`src/rtl/serial_subtractor_if.sv`:
```
// rtl/serial_subtractor_if.sv - request/result bundle for the bit-serial subtractor
interface serial_subtractor_if #(
  parameter int WIDTH = 8
);
  logic             start;
  logic [WIDTH-1:0] A;
  logic [WIDTH-1:0] B;
  logic             Bin;
  logic             busy;
  logic             done;
  logic [WIDTH-1:0] Diff;
  logic             Bout;

  modport master (
    output start, A, B, Bin,
    input  busy, done, Diff, Bout
  );

  modport slave (
    input  start, A, B, Bin,
    output busy, done, Diff, Bout
  );
endinterface

```
`src/rtl/serial_subtractor.sv`:
```
// rtl/serial_subtractor.sv - bit-serial A - B - Bin, one full-subtractor cell, LSB first
module serial_subtractor #(
  parameter int WIDTH = 8
) (
  input  logic                clk,
  input  logic                rst_n,
  serial_subtractor_if.slave  bus
);

  localparam int            CW   = (WIDTH > 1) ? $clog2(WIDTH) : 1;
  localparam logic [CW-1:0] LAST = CW'(WIDTH - 1);

  typedef enum logic [1:0] {IDLE, RUN, DONE} state_t;

  state_t           state;
  state_t           state_nxt;
  logic             load;
  logic [WIDTH-1:0] a_sh;
  logic [WIDTH-1:0] b_sh;
  logic [WIDTH-1:0] res;
  logic             borrow;
  logic [CW-1:0]    count;
  logic             a_bit;
  logic             b_bit;
  logic             d_bit;
  logic             borrow_nxt;
  logic             last;
  logic [WIDTH-1:0] res_nxt;
  logic             busy_q;
  logic             done_q;
  logic [WIDTH-1:0] diff_q;
  logic             bout_q;

  // Single full-subtractor cell on the current LSBs; res_nxt is the result
  // register after this bit shifts in at the top.
  always_comb begin
    a_bit      = a_sh[0];
    b_bit      = b_sh[0];
    d_bit      = a_bit ^ b_bit ^ borrow;
    borrow_nxt = (~a_bit & b_bit) | (~a_bit & borrow) | (b_bit & borrow);
    last       = (count == LAST);
    res_nxt    = {d_bit, res[WIDTH-1:1]};
  end

  // Next-state logic; a start in DONE is accepted just like in IDLE so that
  // back-to-back operations lose no cycle.
  always_comb begin
    state_nxt = state;
    load      = 1'b0;
    case (state)
      IDLE: begin
        if (bus.start) begin
          load      = 1'b1;
          state_nxt = RUN;
        end
      end
      RUN: begin
        if (last) state_nxt = DONE;
      end
      DONE: begin
        if (bus.start) begin
          load      = 1'b1;
          state_nxt = RUN;
        end else begin
          state_nxt = IDLE;
        end
      end
      default: state_nxt = IDLE;
    endcase
  end

  // State register.
  always_ff @(posedge clk or negedge rst_n) begin
    if (!rst_n) state <= IDLE;
    else        state <= state_nxt;
  end

  // Operand shift registers, borrow and bit counter; Diff/Bout update only
  // on the final bit so they hold the last result through IDLE and RUN.
  always_ff @(posedge clk or negedge rst_n) begin
    if (!rst_n) begin
      a_sh   <= '0;
      b_sh   <= '0;
      res    <= '0;
      borrow <= 1'b0;
      count  <= '0;
      diff_q <= '0;
      bout_q <= 1'b0;
    end else if (load) begin
      a_sh   <= bus.A;
      b_sh   <= bus.B;
      borrow <= bus.Bin;
      count  <= '0;
    end else if (state == RUN) begin
      a_sh   <= {1'b0, a_sh[WIDTH-1:1]};
      b_sh   <= {1'b0, b_sh[WIDTH-1:1]};
      res    <= res_nxt;
      borrow <= borrow_nxt;
      count  <= count + 1'b1;
      if (last) begin
        diff_q <= res_nxt;
        bout_q <= borrow_nxt;
      end
    end
  end

  // Status flags registered from the next state so they line up with RUN/DONE.
  always_ff @(posedge clk or negedge rst_n) begin
    if (!rst_n) begin
      busy_q <= 1'b0;
      done_q <= 1'b0;
    end else begin
      busy_q <= (state_nxt == RUN);
      done_q <= (state_nxt == DONE);
    end
  end

  assign bus.busy = busy_q;
  assign bus.done = done_q;
  assign bus.Diff = diff_q;
  assign bus.Bout = bout_q;

endmodule

```
`src/flat_wrapper.sv`:
```
// flat-port wrapper written by rule: the top's interface ports become plain ports
module serial_subtractor_flat 
#(
  parameter int WIDTH = 8
)
  (clk, rst_n, bus_start, bus_A, bus_B, bus_Bin, bus_busy, bus_done, bus_Diff, bus_Bout);
  serial_subtractor_if #(.WIDTH(WIDTH)) bus_i ();
  input  logic clk;
  input  logic rst_n;
  input wire logic [$bits(bus_i.start)-1:0] bus_start;
  input wire logic [$bits(bus_i.A)-1:0] bus_A;
  input wire logic [$bits(bus_i.B)-1:0] bus_B;
  input wire logic [$bits(bus_i.Bin)-1:0] bus_Bin;
  output wire logic [$bits(bus_i.busy)-1:0] bus_busy;
  output wire logic [$bits(bus_i.done)-1:0] bus_done;
  output wire logic [$bits(bus_i.Diff)-1:0] bus_Diff;
  output wire logic [$bits(bus_i.Bout)-1:0] bus_Bout;
  assign bus_i.start = bus_start;
  assign bus_i.A = bus_A;
  assign bus_i.B = bus_B;
  assign bus_i.Bin = bus_Bin;
  assign bus_busy = bus_i.busy;
  assign bus_done = bus_i.done;
  assign bus_Diff = bus_i.Diff;
  assign bus_Bout = bus_i.Bout;
  serial_subtractor #(.WIDTH(WIDTH)) u_core (.clk(clk), .rst_n(rst_n), .bus(bus_i));
endmodule
```
`config.mk`:
```
export PLATFORM = ihp-sg13g2
export DESIGN_NAME = serial_subtractor_flat
export DESIGN_NICKNAME = d
export VERILOG_FILES = /design/src/rtl/serial_subtractor_if.sv /design/src/rtl/serial_subtractor.sv /design/src/flat_wrapper.sv
export SDC_FILE = /design/constraint.sdc
export NUM_CORES = 1
export LEC_CHECK = 0
export CAP_MARGIN = 20
export CORE_MARGIN = 22
export CORE_UTILIZATION = 45
export DETAILED_ROUTE_END_ITERATION = 6
export DONT_BUFFER_PORTS = 1
export PLACE_DENSITY = 0.65
export SETUP_SLACK_MARGIN = 0.5
export SYNTH_ARGS = -nofsm -noshare
export SYNTH_HDL_FRONTEND = slang
export SYNTH_SLANG_ARGS = --single-unit
```
`constraint.sdc`:
```
create_clock -name clk -period 0.8 [get_ports clk]
set_input_delay 0.04 -clock clk [delete_from_list [all_inputs] [get_ports clk]]
set_output_delay 0.04 -clock clk [all_outputs]
set_load 0.01 [all_outputs]
```
==> results.md, run 1 <==
- The checks that failed: negative hold slack, negative setup slack.
- Hold timing on the final database bottoms out at a slack of -0.0831 ns.
- After layout, the worst path uses 108% of the clock period.
- The initial antenna violation count is 0.
- Cells with a size suffix above 1 make up 37.7% of the layout.
- The maximum clock frequency is 1150 MHz.
- The number of detailed-route iterations in the first pass is 4.
- Setup repair after global routing could not meet its margin everywhere.
- The worst path arrival time is 0.97 ns.
- The XOR/XNOR share of the synthesized area is 2.52%.
- In the routed design, unresolved DRC markers number 0.
- At the end of routability-driven placement, the weighted congestion stood at 0.530.
- The critical path goes through nor2b_2 -> inv_4 -> nor2_2 -> buf_8 -> mux2_1.
- In this run the remaining antenna-violating nets after routing total 0.
- Entering global routing, the biggest net connects 39 pins.
- In the routed layout, each cell is associated on average with a via count of 6.12.
- For the final database, setup skew stands at 0.00416 ns.
- Along the worst path, the maximum fanout reaches 8.
- The final critical path time including I/O delays and setup is 0.867 ns.
- The number of max-slew violations in the final report is 0.
- In this run the count of I/O pins placed on the die edge is 31.
- The global routing usage summed across all routing layers is 4.34%.
- The number of max-fanout violations in the final report is 0.
- The clock input transition at the sequential cells of the worst setup and hold paths is 0.04 ns.
- The cell area after technology mapping is 2880 sq um.
- With fillers left out, the area of the finished cells amounts to 3420 sq um.
- The post-synthesis average cell area is 22.2 sq um.
- Among all stages on the critical path, the largest delay is contributed by sg13g2_dfrbpq_2.
- The placeable core region is 6020 sq um.
- Measured against its own limit, the worst slew margin works out to 95.5%.
- The largest vdd supply drop is 12500 uV.
- The area used by multi-input combinational logic is 974 sq um.
- After technology mapping, the gate count stands at 130.
- The count of buffers inserted at the top-level ports is 0.
- The count of final hold-check violations is 55.
- At the later pin of the worst-skew pair, clock insertion delay measures 0.22 ns.
- The multiplexer share of the synthesized area is 10.1%.
- The wire-length estimate of the detail-placed layout is 3320 microns.
- 0 antenna diodes ended up in the layout.
- The effective utilization at floorplan is 47.9%.
- Among cell families on the critical path, the largest total delay comes from simple AND/OR/NAND/NOR gates.
- The chip height is 124 microns.
- The via count of the first global-routing pass came to 1072.
- Once placement finished, the instance area stood at 3030 sq um.
- The synthesis-stage register bit count is 38.
- The filler cell count in the final layout is 311.
- The transition time at the pin with the least slew margin is 0.113 ns.
- After layout, the worst setup slack is -0.0673 ns.
- The critical path in this run is classified as reg -> reg.
- The simple-gate share of the synthesized area is 10.8%.
- The combinational family with the most area after synthesis is simple AND/OR/NAND/NOR gates.
- The count of yosys warnings during synthesis is 1.
- The total via count after detailed routing is 1022.
- The worst hold-check path type is in -> async.
- The cell at the root of the clock tree is sg13g2_buf_4.
- The initial DRC count is 39.
- The top cell type by total area after synthesis is sg13g2_dfrbpq_1.
- Summing the areas of all compound-gate instances in the mapped netlist gives 7.47% of the synthesized area.
- At the end of the flow the core is filled with cells to 56.8%.
- The worst setup path is launched from a flip-flop.
- The floorplan step defined a die boundary enclosing 15400 sq um.
- The setup TNS after final layout is -1.11 ns.
- The number of clock buffers inserted by TritonCTS is 9.
- TritonCTS built the clock tree.
- The longest clock path from root to sink contains 2 buffers.
- The power density relative to cell area is 2070 nW/um^2.
- The layout net count is 182.
- The synthesized netlist contains 19 unique library cells.
- The tool flagged a number of max-cap violations equal to 0.
- By count the netlist is led by sg13g2_dfrbpq_1 (38), sg13g2_nand2_1 (29), sg13g2_a22oi_1 (17).
- Setup violations remaining at the end of the flow were counted as 35.
- The critical path capture point type is a flip-flop.
- The run finished, with violations left.
- The leakage power is 188 nW.
- The width of the die is 124 microns.
- The sequential fraction of the synthesis area is 64.6%.
- The clock net in this run drives a total of 38 sinks.
- In the synthesized netlist the dominant register cell turns out to be sg13g2_dfrbpq_1.
- The largest single stage delay on the critical path is 0.19 ns.
- Global routing finished with a remaining overflow of 0.
- The post-detailed-route wirelength per cell is 27.3 microns.
- STA puts the critical path data required time at 0.90 ns.
- The number of standard-cell rows in the floorplan is 20.
- The total number of tap cells is 0.
- The area growth from synthesis to final layout is 18.6%.
- After detailed routing, the total wire length is 4560 microns.
- The total buffers and inverters traversed by the critical path is 2.
- The wire length of the first global-routing pass is 7160 microns.
- Yosys instantiated no cell more often than sg13g2_dfrbpq_1.
- In this run the number of H-tree levels came out at 3.
- Ranked by total cell area, the synthesized netlist is headed by sg13g2_dfrbpq_1 (65%), sg13g2_mux2_1 (10%), sg13g2_nand2_1 (7.3%).
- Summed over its instances, the top area cell type makes up 64.6% of the synthesized netlist area.
- Across the whole layout, storage elements account for 1880 sq um.
- The number of nets produced by synthesis is 150.
==> through the flow <==
step / cells / total power [mW] / worst slack (ns) / hold WS [ns]
floorplan: 130 / 5.39 / -0.0312 / 0.137
global placement: 145 / 5.74 / -0.0711 / 0.162
detailed placement: 145 / 5.82 / -0.0928 / 0.155
CTS: 164 / 6.90 / -0.0609 / -0.0807
global route: 167 / 7.47 / -0.104 / -0.0988
finish: 167 / 7.08 / -0.0673 / -0.0831
==> repair_timing <==
item                                    CTS  global route
pin swaps                                 0             9
hold endpoints to repair                 55            55
setup buffers                             3             3
endpoints found under the setup margin   49            49
gates resized for setup                  19            24
==> logic make-up after synthesis <==
family,count (synthesis)
mux,16
compound gates,20
simple gates,40
buf+inv,11
xor+xnor,5
flops,38
==> area by class of cell <==
class | instances | share of cell area [%]
clock buffer | 14 | 4.88
clock inverter | 2 | 0.318
inverter | 4 | 0.796
multi-input combinational | 81 | 28.5
sequential | 38 | 55.0
timing repair buffer | 28 | 10.5
==> placed cells by master (no fill, tap or decap) <==
cell              n
sg13g2_buf_2      6
sg13g2_a22oi_1   17
sg13g2_inv_4      1
sg13g2_nor2_1     3
sg13g2_dfrbpq_2  11
sg13g2_o21ai_1    1
sg13g2_a21oi_1    1
sg13g2_nor2_2     2
sg13g2_nand2_2   22
sg13g2_nand2b_1   1
sg13g2_xor2_1     2
sg13g2_dfrbpq_1  27
sg13g2_mux2_1    16
sg13g2_a21o_1     1
sg13g2_nor2b_1    1
sg13g2_nor2b_2    2
sg13g2_buf_1     17
sg13g2_nand2_1    7
sg13g2_xnor2_1    3
sg13g2_inv_1      5
sg13g2_nand3_1    2
sg13g2_buf_8      8
sg13g2_buf_4     11
==> state kept, by name (all words and copies together), names as in the netlist <==
| name | flops |
|---|---|
| u_core.a_sh | 8 |
| u_core.b_sh | 8 |
| u_core.borrow | 1 |
| u_core.bus.Bout | 1 |
| u_core.bus.Diff | 8 |
| u_core.bus.done | 1 |
| u_core.count | 3 |
| u_core.res | 7 |
| u_core.state | 1 |
==> power by group <==
part           internal, mW  switching (mW)
combinational          1.13           0.768
clock                 0.489           0.428
sequential             3.85           0.421
total                  5.46            1.62
==> metal layers <==
metal   vias up  global-route usage [%]  wire length, microns
Metal5        -                       0                     0
Metal4        0                       0                   110
Metal3       30                    6.96                  2040
Metal2      450                    10.9                  2410
Metal1      542                       -                     -
==> worst paths after layout <==
kind | from | endpoint | slack, ns | cells after the start
max | u_core.state[0]$_DFF_PN0_ | u_core.bus.Diff[4]$_DFFE_PN0P_ | -0.07 | 5
min | rst_n | u_core.a_sh[7]$_DFFE_PN0P_ | -0.08 | 0
max reg2reg | u_core.state[0]$_DFF_PN0_ | u_core.bus.Diff[4]$_DFFE_PN0P_ | -0.07 | 5
min reg2reg | u_core.a_sh[3]$_DFFE_PN0P_ | u_core.a_sh[3]$_DFFE_PN0P_ | 0.30 | 2
max in group asynchronous | rst_n | u_core.res[1]$_DFFE_PN0P_ | 0.85 | 0
min in group clk | bus_A[0] | u_core.a_sh[0]$_DFFE_PN0P_ | -0.05 | 2
Note: power is estimated with default switching activity, not from simulation.
==> run 2: changes to the inputs <==
--- a/config.mk
+++ b/config.mk
@@ -10,8 +10,9 @@
 export CORE_UTILIZATION = 45
 export DETAILED_ROUTE_END_ITERATION = 6
 export DONT_BUFFER_PORTS = 1
+export HOLD_SLACK_MARGIN = 0.03
 export PLACE_DENSITY = 0.65
-export SETUP_SLACK_MARGIN = 0.5
+export REMOVE_ABC_BUFFERS = 1
 export SYNTH_ARGS = -nofsm -noshare
 export SYNTH_HDL_FRONTEND = slang
 export SYNTH_SLANG_ARGS = --single-unit
==> run 2 against run 1 <==
Sequential power fell by 2%. Power fell by 4.5%. Fmax rose by 1.6%. The flow still finishes with violations (negative hold slack, negative setup slack). Die area did not move. Sequential share of layout area fell by 1.6 points. Non-clock buffer count rose by 14. Flip-flop and latch count did not move. Cell count rose by 5.4%. Critical path type unchanged. Clock-buffer cell count fell by 5. Clock skew fell by 0.00092 ns.
==> results.md, run 2 (same netlist as run 1, synthesis figures left out) <==
- The run finished, with violations left.
- The final reports fail on negative hold slack, negative setup slack.
- The leakage power is 186 nW (-0.73%).
- The most critical setup path has its startpoint at u_core.state[0]$_DFF_PN0_.
- The total via count after detailed routing is 1031 (+0.88%).
- The clock sink total is 38 (unchanged).
- The initial antenna violation count is 0 (unchanged).
- The via count of the first global-routing pass is 1144 (+6.7%).
- The share of total power consumed by net switching was 22.3% (-0.53 points).
- The largest clock skew in the final design was 0.00324 ns (-0.000916 ns).
- The stage delay of the slowest cell on the critical path is 0.19 ns (about the same).
- The clock share of power is 12.3% (-0.7 points).
- The post-route total power is 6.76 mW (-4.5%).
- The transition time at the pin with the least slew margin is 0.114 ns (+0.00168 ns).
- The worst path arrival time is 0.96 ns (about the same).
- The final period utilization is 107% (-1.7 points).
- The number of cells in the finished layout apart from fillers is 176 (+5.4%).
- The switching power total is 1.51 mW (-6.8%).
- The final worst-path setup slack is -0.0537 ns (+0.0136 ns).
- The average vias per placed instance came to 5.86 (-4.3%).
- The slack of the worst reg-to-reg path is -0.05 ns (about the same).
- The DRC violations left is 0 (unchanged).
- The part of the total power dissipated in combinational logic is 25.8% (-0.9 points).
- The effective utilization at floorplan was 47.9% (unchanged).
- The area used by multi-input combinational logic is 894 sq um (-8.2%).
- The sum of routed wire length over all layers was 4800 microns (+5.1%).
- The most frequent standard cell in the layout excluding fill and tap cells is sg13g2_dfrbpq_1.
- Compared with the post-synthesis result, the final layout area differs by 21.0%.
- The area of the die is 15400 sq um (unchanged).
- The number of top-level pins is 31 (unchanged).
- The worst reg2reg path startpoint is u_core.state[0]$_DFF_PN0_.
- The final critical path time including I/O delays and setup is 0.854 ns (-0.0136 ns).
- The number of max-slew violations in the final report came to 0 (unchanged).
- The total number of tap cells is 0 (unchanged).
- STA classifies the critical path endpoint as a flip-flop.
- TritonCTS built the clock tree.
- The pin count of the biggest net entering global routing is 39 (unchanged).
- The largest individual stage delay along the critical path comes from the cell sg13g2_dfrbpq_1.
- The total placed cells including tap cells came to 144 (-0.69%).
- STA classifies the critical path startpoint as a flip-flop.
- The cell at the root of the clock tree is sg13g2_buf_4.
- The worst hold-check path type is in -> async.
- The chip height is 124 microns (unchanged).
- The clock latency reported for the late side of the worst-skew pair is 0.22 ns (about the same).
- Setup repair after global routing could not meet its margin everywhere.
- By startpoint and endpoint, the worst setup path is classified as reg -> reg.
- The initial DRC count came to 73 (+87%).
- The clock input transition at the sequential cells of the worst setup and hold paths came to 0.04 ns (about the same).
- The wire length of the first global-routing pass is 7850 microns (+9.7%).
- The number of clock buffers inserted by TritonCTS was 9 (unchanged).
- The number of standard-cell rows in the floorplan was 20 (unchanged).
- The pre-CTS worst setup slack came to -0.0697 ns (+0.0232 ns).
- The internal cell power came to 5.25 mW (-3.9%).
- The final weighted congestion in routability-driven placement is 0.508 (-4.1%).
- The number of routed nets with antenna violations is 0 (unchanged).
- The post-detailed-route wirelength per cell is 27.3 microns (-0.27%).
- The maximum clock frequency was 1170 MHz (+1.6%).
- The placeable core region is 6020 sq um (unchanged).
- The global routing usage summed across all routing layers was 4.73% (+0.39 points).
- The endpoint required time on the critical path is 0.91 ns (about the same).
- The count of final hold-check violations came to 38 (-31%).
- The register share of total power is 61.9% (+1.6 points).
- The worst hold margin is -0.0867 ns (-0.00357 ns).
- The number of detailed-route iterations in the first pass was 4 (unchanged).
- The number of buffers inserted by hold repair at cts is 17.
- The count of buffers inserted at the top-level ports is 0 (unchanged).
- The final HPWL from detailed placement was 3410 microns (+2.9%).
- The power density relative to cell area is 1940 nW/um^2 (-6.4%).
- The setup-violating endpoint count in the final report is 36 (+2.9%).
- The filler cell count in the final layout came to 296 (-4.8%).
- The layout net count is 196 (+7.7%).
- The global route total overflow is 0 (unchanged).
- The number of max-fanout violations in the final report is 0 (unchanged).
- The number of maximum-capacitance violations is 0 (unchanged).
- The path depth of the worst reg2reg path is 5 (unchanged).
- In the layout the commonest cells are sg13g2_dfrbpq_1 (38), sg13g2_nand2_1 (29), sg13g2_a22oi_1 (17), sg13g2_dlygate4sd3_1 (17), sg13g2_mux2_1 (16).
- The largest vdd supply drop is 17500 uV (+40%).
- The number of diodes added for antenna fixing came to 0 (unchanged).
- The critical path goes through nor2b_2 -> inv_2 -> nor2_2 -> buf_8 -> mux2_1.
- The fraction of final layout cells with drive strength greater than 1 is 15.3% (-22 points).
- The register area came to 1860 sq um (-1.1%).
- The max-slew headroom at the worst pin is 95.4% (about the same).
- The peak fanout along the critical path is 8 (unchanged).
- The width of the die is 124 microns (unchanged).
- The endpoint identified for the worst register-to-register timing path is u_core.bus.Diff[1]$_DFFE_PN0P_.
- The setup TNS after final layout is -0.884 ns (+0.228 ns).
- The maximum count of clock buffers along a single path is 2 (unchanged).
- The H-tree depth is 3 (unchanged).
==> run 2: cell count changes in the layout (fill, tap and decap cells not counted), sizes merged <==
cell         before  now
dlygate4sd3       0   17
buf              42   34
==> run 2: through the flow <==
stage	util, %	area (sq um)
2_1_floorplan	-	2780
3_3_place_gp	49.4	2980
3_5_place_dp	49.4	2980
4_1_cts	57.3	3450
5_1_grt	57.9	3490
6_report	57.9	3490
==> run 2: worst max path at each step <==
stage,to,slack (ns),cells after the start
final,u_core.bus.Diff[1]$_DFFE_PN0P_,-0.05,5
after global routing,u_core.bus.Diff[4]$_DFFE_PN0P_,-0.1,5
after CTS,u_core.bus.Diff[1]$_DFFE_PN0P_,-0.05,5
after floorplan,u_core.borrow$_DFFE_PN0P_,-0.42,4
after detailed placement,u_core.a_sh[4]$_DFFE_PN0P_,-0.07,5
after global placement,u_core.bus.Diff[5]$_DFFE_PN0P_,-0.03,5
==> run 2: metal layers <==
layer | GRT usage [%] | share of wire [%] | vias to the layer above | wire length (microns)
Metal1 | - | - | 565 | -
Metal2 | 12.7 | 58 | 461 | 2790
Metal3 | 6.91 | 41 | 5 | 1980
Metal4 | 0.0606 | 0.48 | 0 | 23
Metal5 | 0 | 0 | - | 0
==> run 2: repair_timing <==
item | 4_1_cts | 5_1_grt
gates resized for setup | 8 | 4
setup buffers | 2 | 2
endpoints found under the setup margin | 29 | 36
pin swaps | 2 | 2
endpoints found under the hold margin | 55 | 38
==> run 2: final cells by class <==
| type | instances | share of cell area, % |
|---|---|---|
| clock buffers | 9 | 3.75 |
| clock inverters | 2 | 0.312 |
| flip-flops and latches | 38 | 53.4 |
| inverters | 4 | 0.676 |
| multi-input cells | 81 | 25.7 |
| repair buffers | 42 | 16.2 |
==> run 2: critical path: cells and delay by family (launching register included) <==
family | cells | cell delay [ns]
flip-flops | 1 | 0.19
buffers and inverters | 2 | 0.16
multiplexers | 1 | 0.16
AND/OR/NAND/NOR | 2 | 0.23
==> run 2: power groups by stage <==
| stage | registers [mW] | logic (mW) | clock network (mW) |
|---|---|---|---|
| 6_report | 4.19 | 1.74 | 0.829 |
| 5_1_grt | 4.29 | 1.93 | 0.914 |
| 4_1_cts | 4.21 | 1.69 | 0.850 |
| 3_5_place_dp | 4.23 | 1.51 | 0 |
| 3_3_place_gp | 4.21 | 1.44 | 0 |
| 2_1_floorplan | 4.12 | 1.04 | 0 |
==> run 3: changes to the inputs <==
--- a/config.mk
+++ b/config.mk
@@ -10,6 +10,7 @@
 export CORE_UTILIZATION = 45
 export DETAILED_ROUTE_END_ITERATION = 6
 export DONT_BUFFER_PORTS = 1
+export GPL_TIMING_DRIVEN = 0
 export HOLD_SLACK_MARGIN = 0.03
 export PLACE_DENSITY = 0.65
 export REMOVE_ABC_BUFFERS = 1
==> run 3 against run 2 <==
First-iteration DRC count down 25%. Clock-buffer cell count unchanged. Die area unchanged. Via count unchanged. Flip-flop and latch count unchanged. Hold slack better by 0.0011 ns. The flow still finishes with violations (negative hold slack, negative setup slack). Combinational power up 12%. Power up 3.8%. Worst setup slack worse by 0.13 ns. Cell count down 1.1%. Critical endpoint is now u_core.res[6]$_DFFE_PN0P_. Wire length down 1.1%. Critical path depth up 1.
==> results.md, run 3 (same netlist as run 1, synthesis figures left out) <==
- The run finished, with violations left.
- The final reports fail on negative hold slack, negative setup slack.
- The TritonCTS clock tree is done.
- The critical path is of the reg -> reg type.
- The number of detailed-route iterations in the first pass was 4 (unchanged).
- The DRC violations left is 0 (unchanged).
- The clock latency reported for the late side of the worst-skew pair was 0.22 ns (about the same).
- The final critical path time including I/O delays and setup is 0.980 ns (+0.126 ns).
- The global route total overflow is 0 (unchanged).
- The wire length the detailed router placed on Metal2 is 2660 microns (-4.9%).
- The initial antenna violation count is 0 (unchanged).
- The count of final hold-check violations is 38 (unchanged).
- The endpoint required time on the critical path is 0.91 ns (about the same).
- The total buffers and inverters traversed by the critical path is 4 (+2).
- The wire length on Metal3 came to 2080 microns (+4.9%).
- The initial DRC count came to 55 (-25%).
- The library cell used most frequently in the layout, excluding fill and tap cells, is sg13g2_dfrbpq_1.
- The final weighted congestion in routability-driven placement is 0.510 (+0.33%).
- Setup repair after global routing could not meet its margin everywhere.
- The clock input transition at the sequential cells of the worst setup and hold paths is 0.04 ns (about the same).
- The maximum clock frequency came to 1020 MHz (-13%).
- The filler cell count in the final layout is 296 (unchanged).
- The placeable core region is 6020 sq um (unchanged).
- The transition time at the pin with the least slew margin is 0.187 ns (+0.0725 ns).
- CTS placed an instance of sg13g2_buf_4 at the clock tree root.
- The pin count of the biggest net entering global routing came to 39 (unchanged).
- Counting stages on the worst path, the most repeated cell is sg13g2_buf_8.
- The final worst-path setup slack was -0.180 ns (-0.126 ns).
- The area growth from synthesis to layout is 24.3%.
- The number of max-slew violations in the final report came to 0 (unchanged).
- The core utilization of the finished layout is 59.5% (+1.6 points).
- The total number of tap cells is 0 (unchanged).
- The area of the die is 15400 sq um (unchanged).
- The post-detailed-route wirelength per cell is 27.3 microns (about the same).
- The worst setup path is launched from a flip-flop.
- The final period utilization is 123% (+16 points).
- The number of standard-cell rows in the floorplan is 20 (unchanged).
- The maximum count of clock buffers along a single path is 2 (unchanged).
- The total via count after detailed routing was 1031 (unchanged).
- The fraction of final layout cells with drive strength greater than 1 is 17.8% (+2.5 points).
- The post-route total power is 7.01 mW (+3.8%).
- The worst hold margin is -0.0856 ns (+0.00110 ns).
- The count of buffers inserted at the top-level ports is 0 (unchanged).
- The number of top-level pins is 31 (unchanged).
- The stage delay of the slowest cell on the critical path is 0.21 ns (+0.02 ns).
- The peak fanout along the critical path is 7 (-1).
- The power density relative to cell area is 1960 nW/um^2 (+0.97%).
- The largest clock skew in the final design was 0.00341 ns (+0.000171 ns).
- The max-slew headroom at the worst pin is 92.5% (-2.9 points).
- The path class of the tightest hold or removal check is in -> async.
- The number of max-fanout violations in the final report is 0 (unchanged).
- The routed wire length on Metal4 is 13 microns (-43%).
- The number of maximum-capacitance violations came to 0 (unchanged).
- The final HPWL from detailed placement is 3250 microns (-4.8%).
- The effective utilization at floorplan is 47.9% (unchanged).
- In the layout the commonest cells are sg13g2_dfrbpq_1 (36), sg13g2_nand2_1 (27), sg13g2_a22oi_1 (17), sg13g2_dlygate4sd3_1 (17), sg13g2_mux2_1 (16).
- The H-tree depth came to 3 (unchanged).
- In this design, the largest share of critical-path delay is due to buffers and inverters.
- The clock sink total came to 38 (unchanged).
- The critical path capture point type is a flip-flop.
- The global routing usage summed across all routing layers is 4.67% (-0.059 points).
- The number of routed nets with antenna violations is 0 (unchanged).
- The width of the die is 124 microns (unchanged).
- The setup TNS after final layout is -3.79 ns (-2.91 ns).
- The worst path arrival time is 1.09 ns (+0.13 ns).
- Walking the worst path, the cells encountered are nor2b_2 -> buf_8 -> buf_1 -> buf_8 -> buf_8 -> mux2_1.
- The chip height came to 124 microns (unchanged).
- The via count of the first global-routing pass is 1139 (-0.44%).
- The wire length of the first global-routing pass was 7710 microns (-1.7%).
- The largest vdd supply drop came to 10200 uV (-42%).
- Among all stages on the critical path, the largest delay is contributed by sg13g2_dfrbpq_2.
- The setup-violating endpoint count in the final report is 38 (+5.6%).
- The number of buffers inserted by hold repair at cts was 17 (unchanged).
- The number of clock buffers inserted by TritonCTS is 9 (unchanged).
- The average vias per placed instance was 5.93 (+1.1%).
- The layout net count is 194 (-1.0%).
- The number of diodes added for antenna fixing is 0 (unchanged).
- The leakage power is 183 nW (-1.8%).
- The sum of routed wire length over all layers is 4750 microns (-1.1%).
-- run 3: cell types whose count changed in the layout (fill, tap and decap cells not counted), sizes merged --
| cell | previous run | this run |
|---|---|---|
| buf | 34 | 32 |
-- run 3: final timing paths --
| kind | cells after the start | start | slack [ns] | end |
|---|---|---|---|---|
| worst min-delay path | 0 | rst_n | -0.09 | u_core.a_sh[7]$_DFFE_PN0P_ |
| worst min register to register | 2 | u_core.a_sh[5]$_DFFE_PN0P_ | 0.29 | u_core.a_sh[5]$_DFFE_PN0P_ |
| worst max-delay path | 6 | u_core.state[0]$_DFF_PN0_ | -0.18 | u_core.res[6]$_DFFE_PN0P_ |
| max in group asynchronous | 0 | rst_n | 0.85 | u_core.b_sh[2]$_DFFE_PN0P_ |
| worst max register to register | 6 | u_core.state[0]$_DFF_PN0_ | -0.18 | u_core.res[6]$_DFFE_PN0P_ |
| min in group clk | 4 | bus_start | 0.20 | u_core.b_sh[2]$_DFFE_PN0P_ |
-- run 3: layout make-up --
type                            count  area, sq um  area share (%)
Sequential cell                    38         1870            52.1
Multi-Input combinational cell     81          898            25.1
Timing Repair Buffer               40          651            18.2
Clock buffer                        9          131            3.65
Inverter                            4         27.2           0.759
Clock inverter                      2         10.9           0.304
-- run 3: per-stage QoR --
step | std cells | setup WS [ns] | instance area, sq um
6_report | 174 | -0.180 | 3580
5_1_grt | 174 | -0.239 | 3580
4_1_cts | 173 | -0.205 | 3600
3_5_place_dp | 134 | -0.681 | 2860
3_3_place_gp | 123 | -0.785 | 2780
2_1_floorplan | 123 | -0.421 | 2780
-- run 3: where the power goes --
part | switching (mW) | internal, mW | total [mW]
Clock | 0.422 | 0.419 | 0.841
Sequential | 0.416 | 3.81 | 4.23
Combinational | 0.709 | 1.24 | 1.95
-- run 3: timing repair --
item	4_1_cts	5_1_grt
endpoints found under the hold margin	55	38
resized for setup	39	4
setup endpoints to repair	38	38
setup buffers	12	5
pin swaps	12	6
-- run 3: layer usage --
layer	vias to the layer above	track usage [%]	share of wire, %
Metal5	-	0	0
Metal2	465	12.2	56
Metal3	4	7.14	44
Metal1	562	-	-
Metal4	0	0	0.27
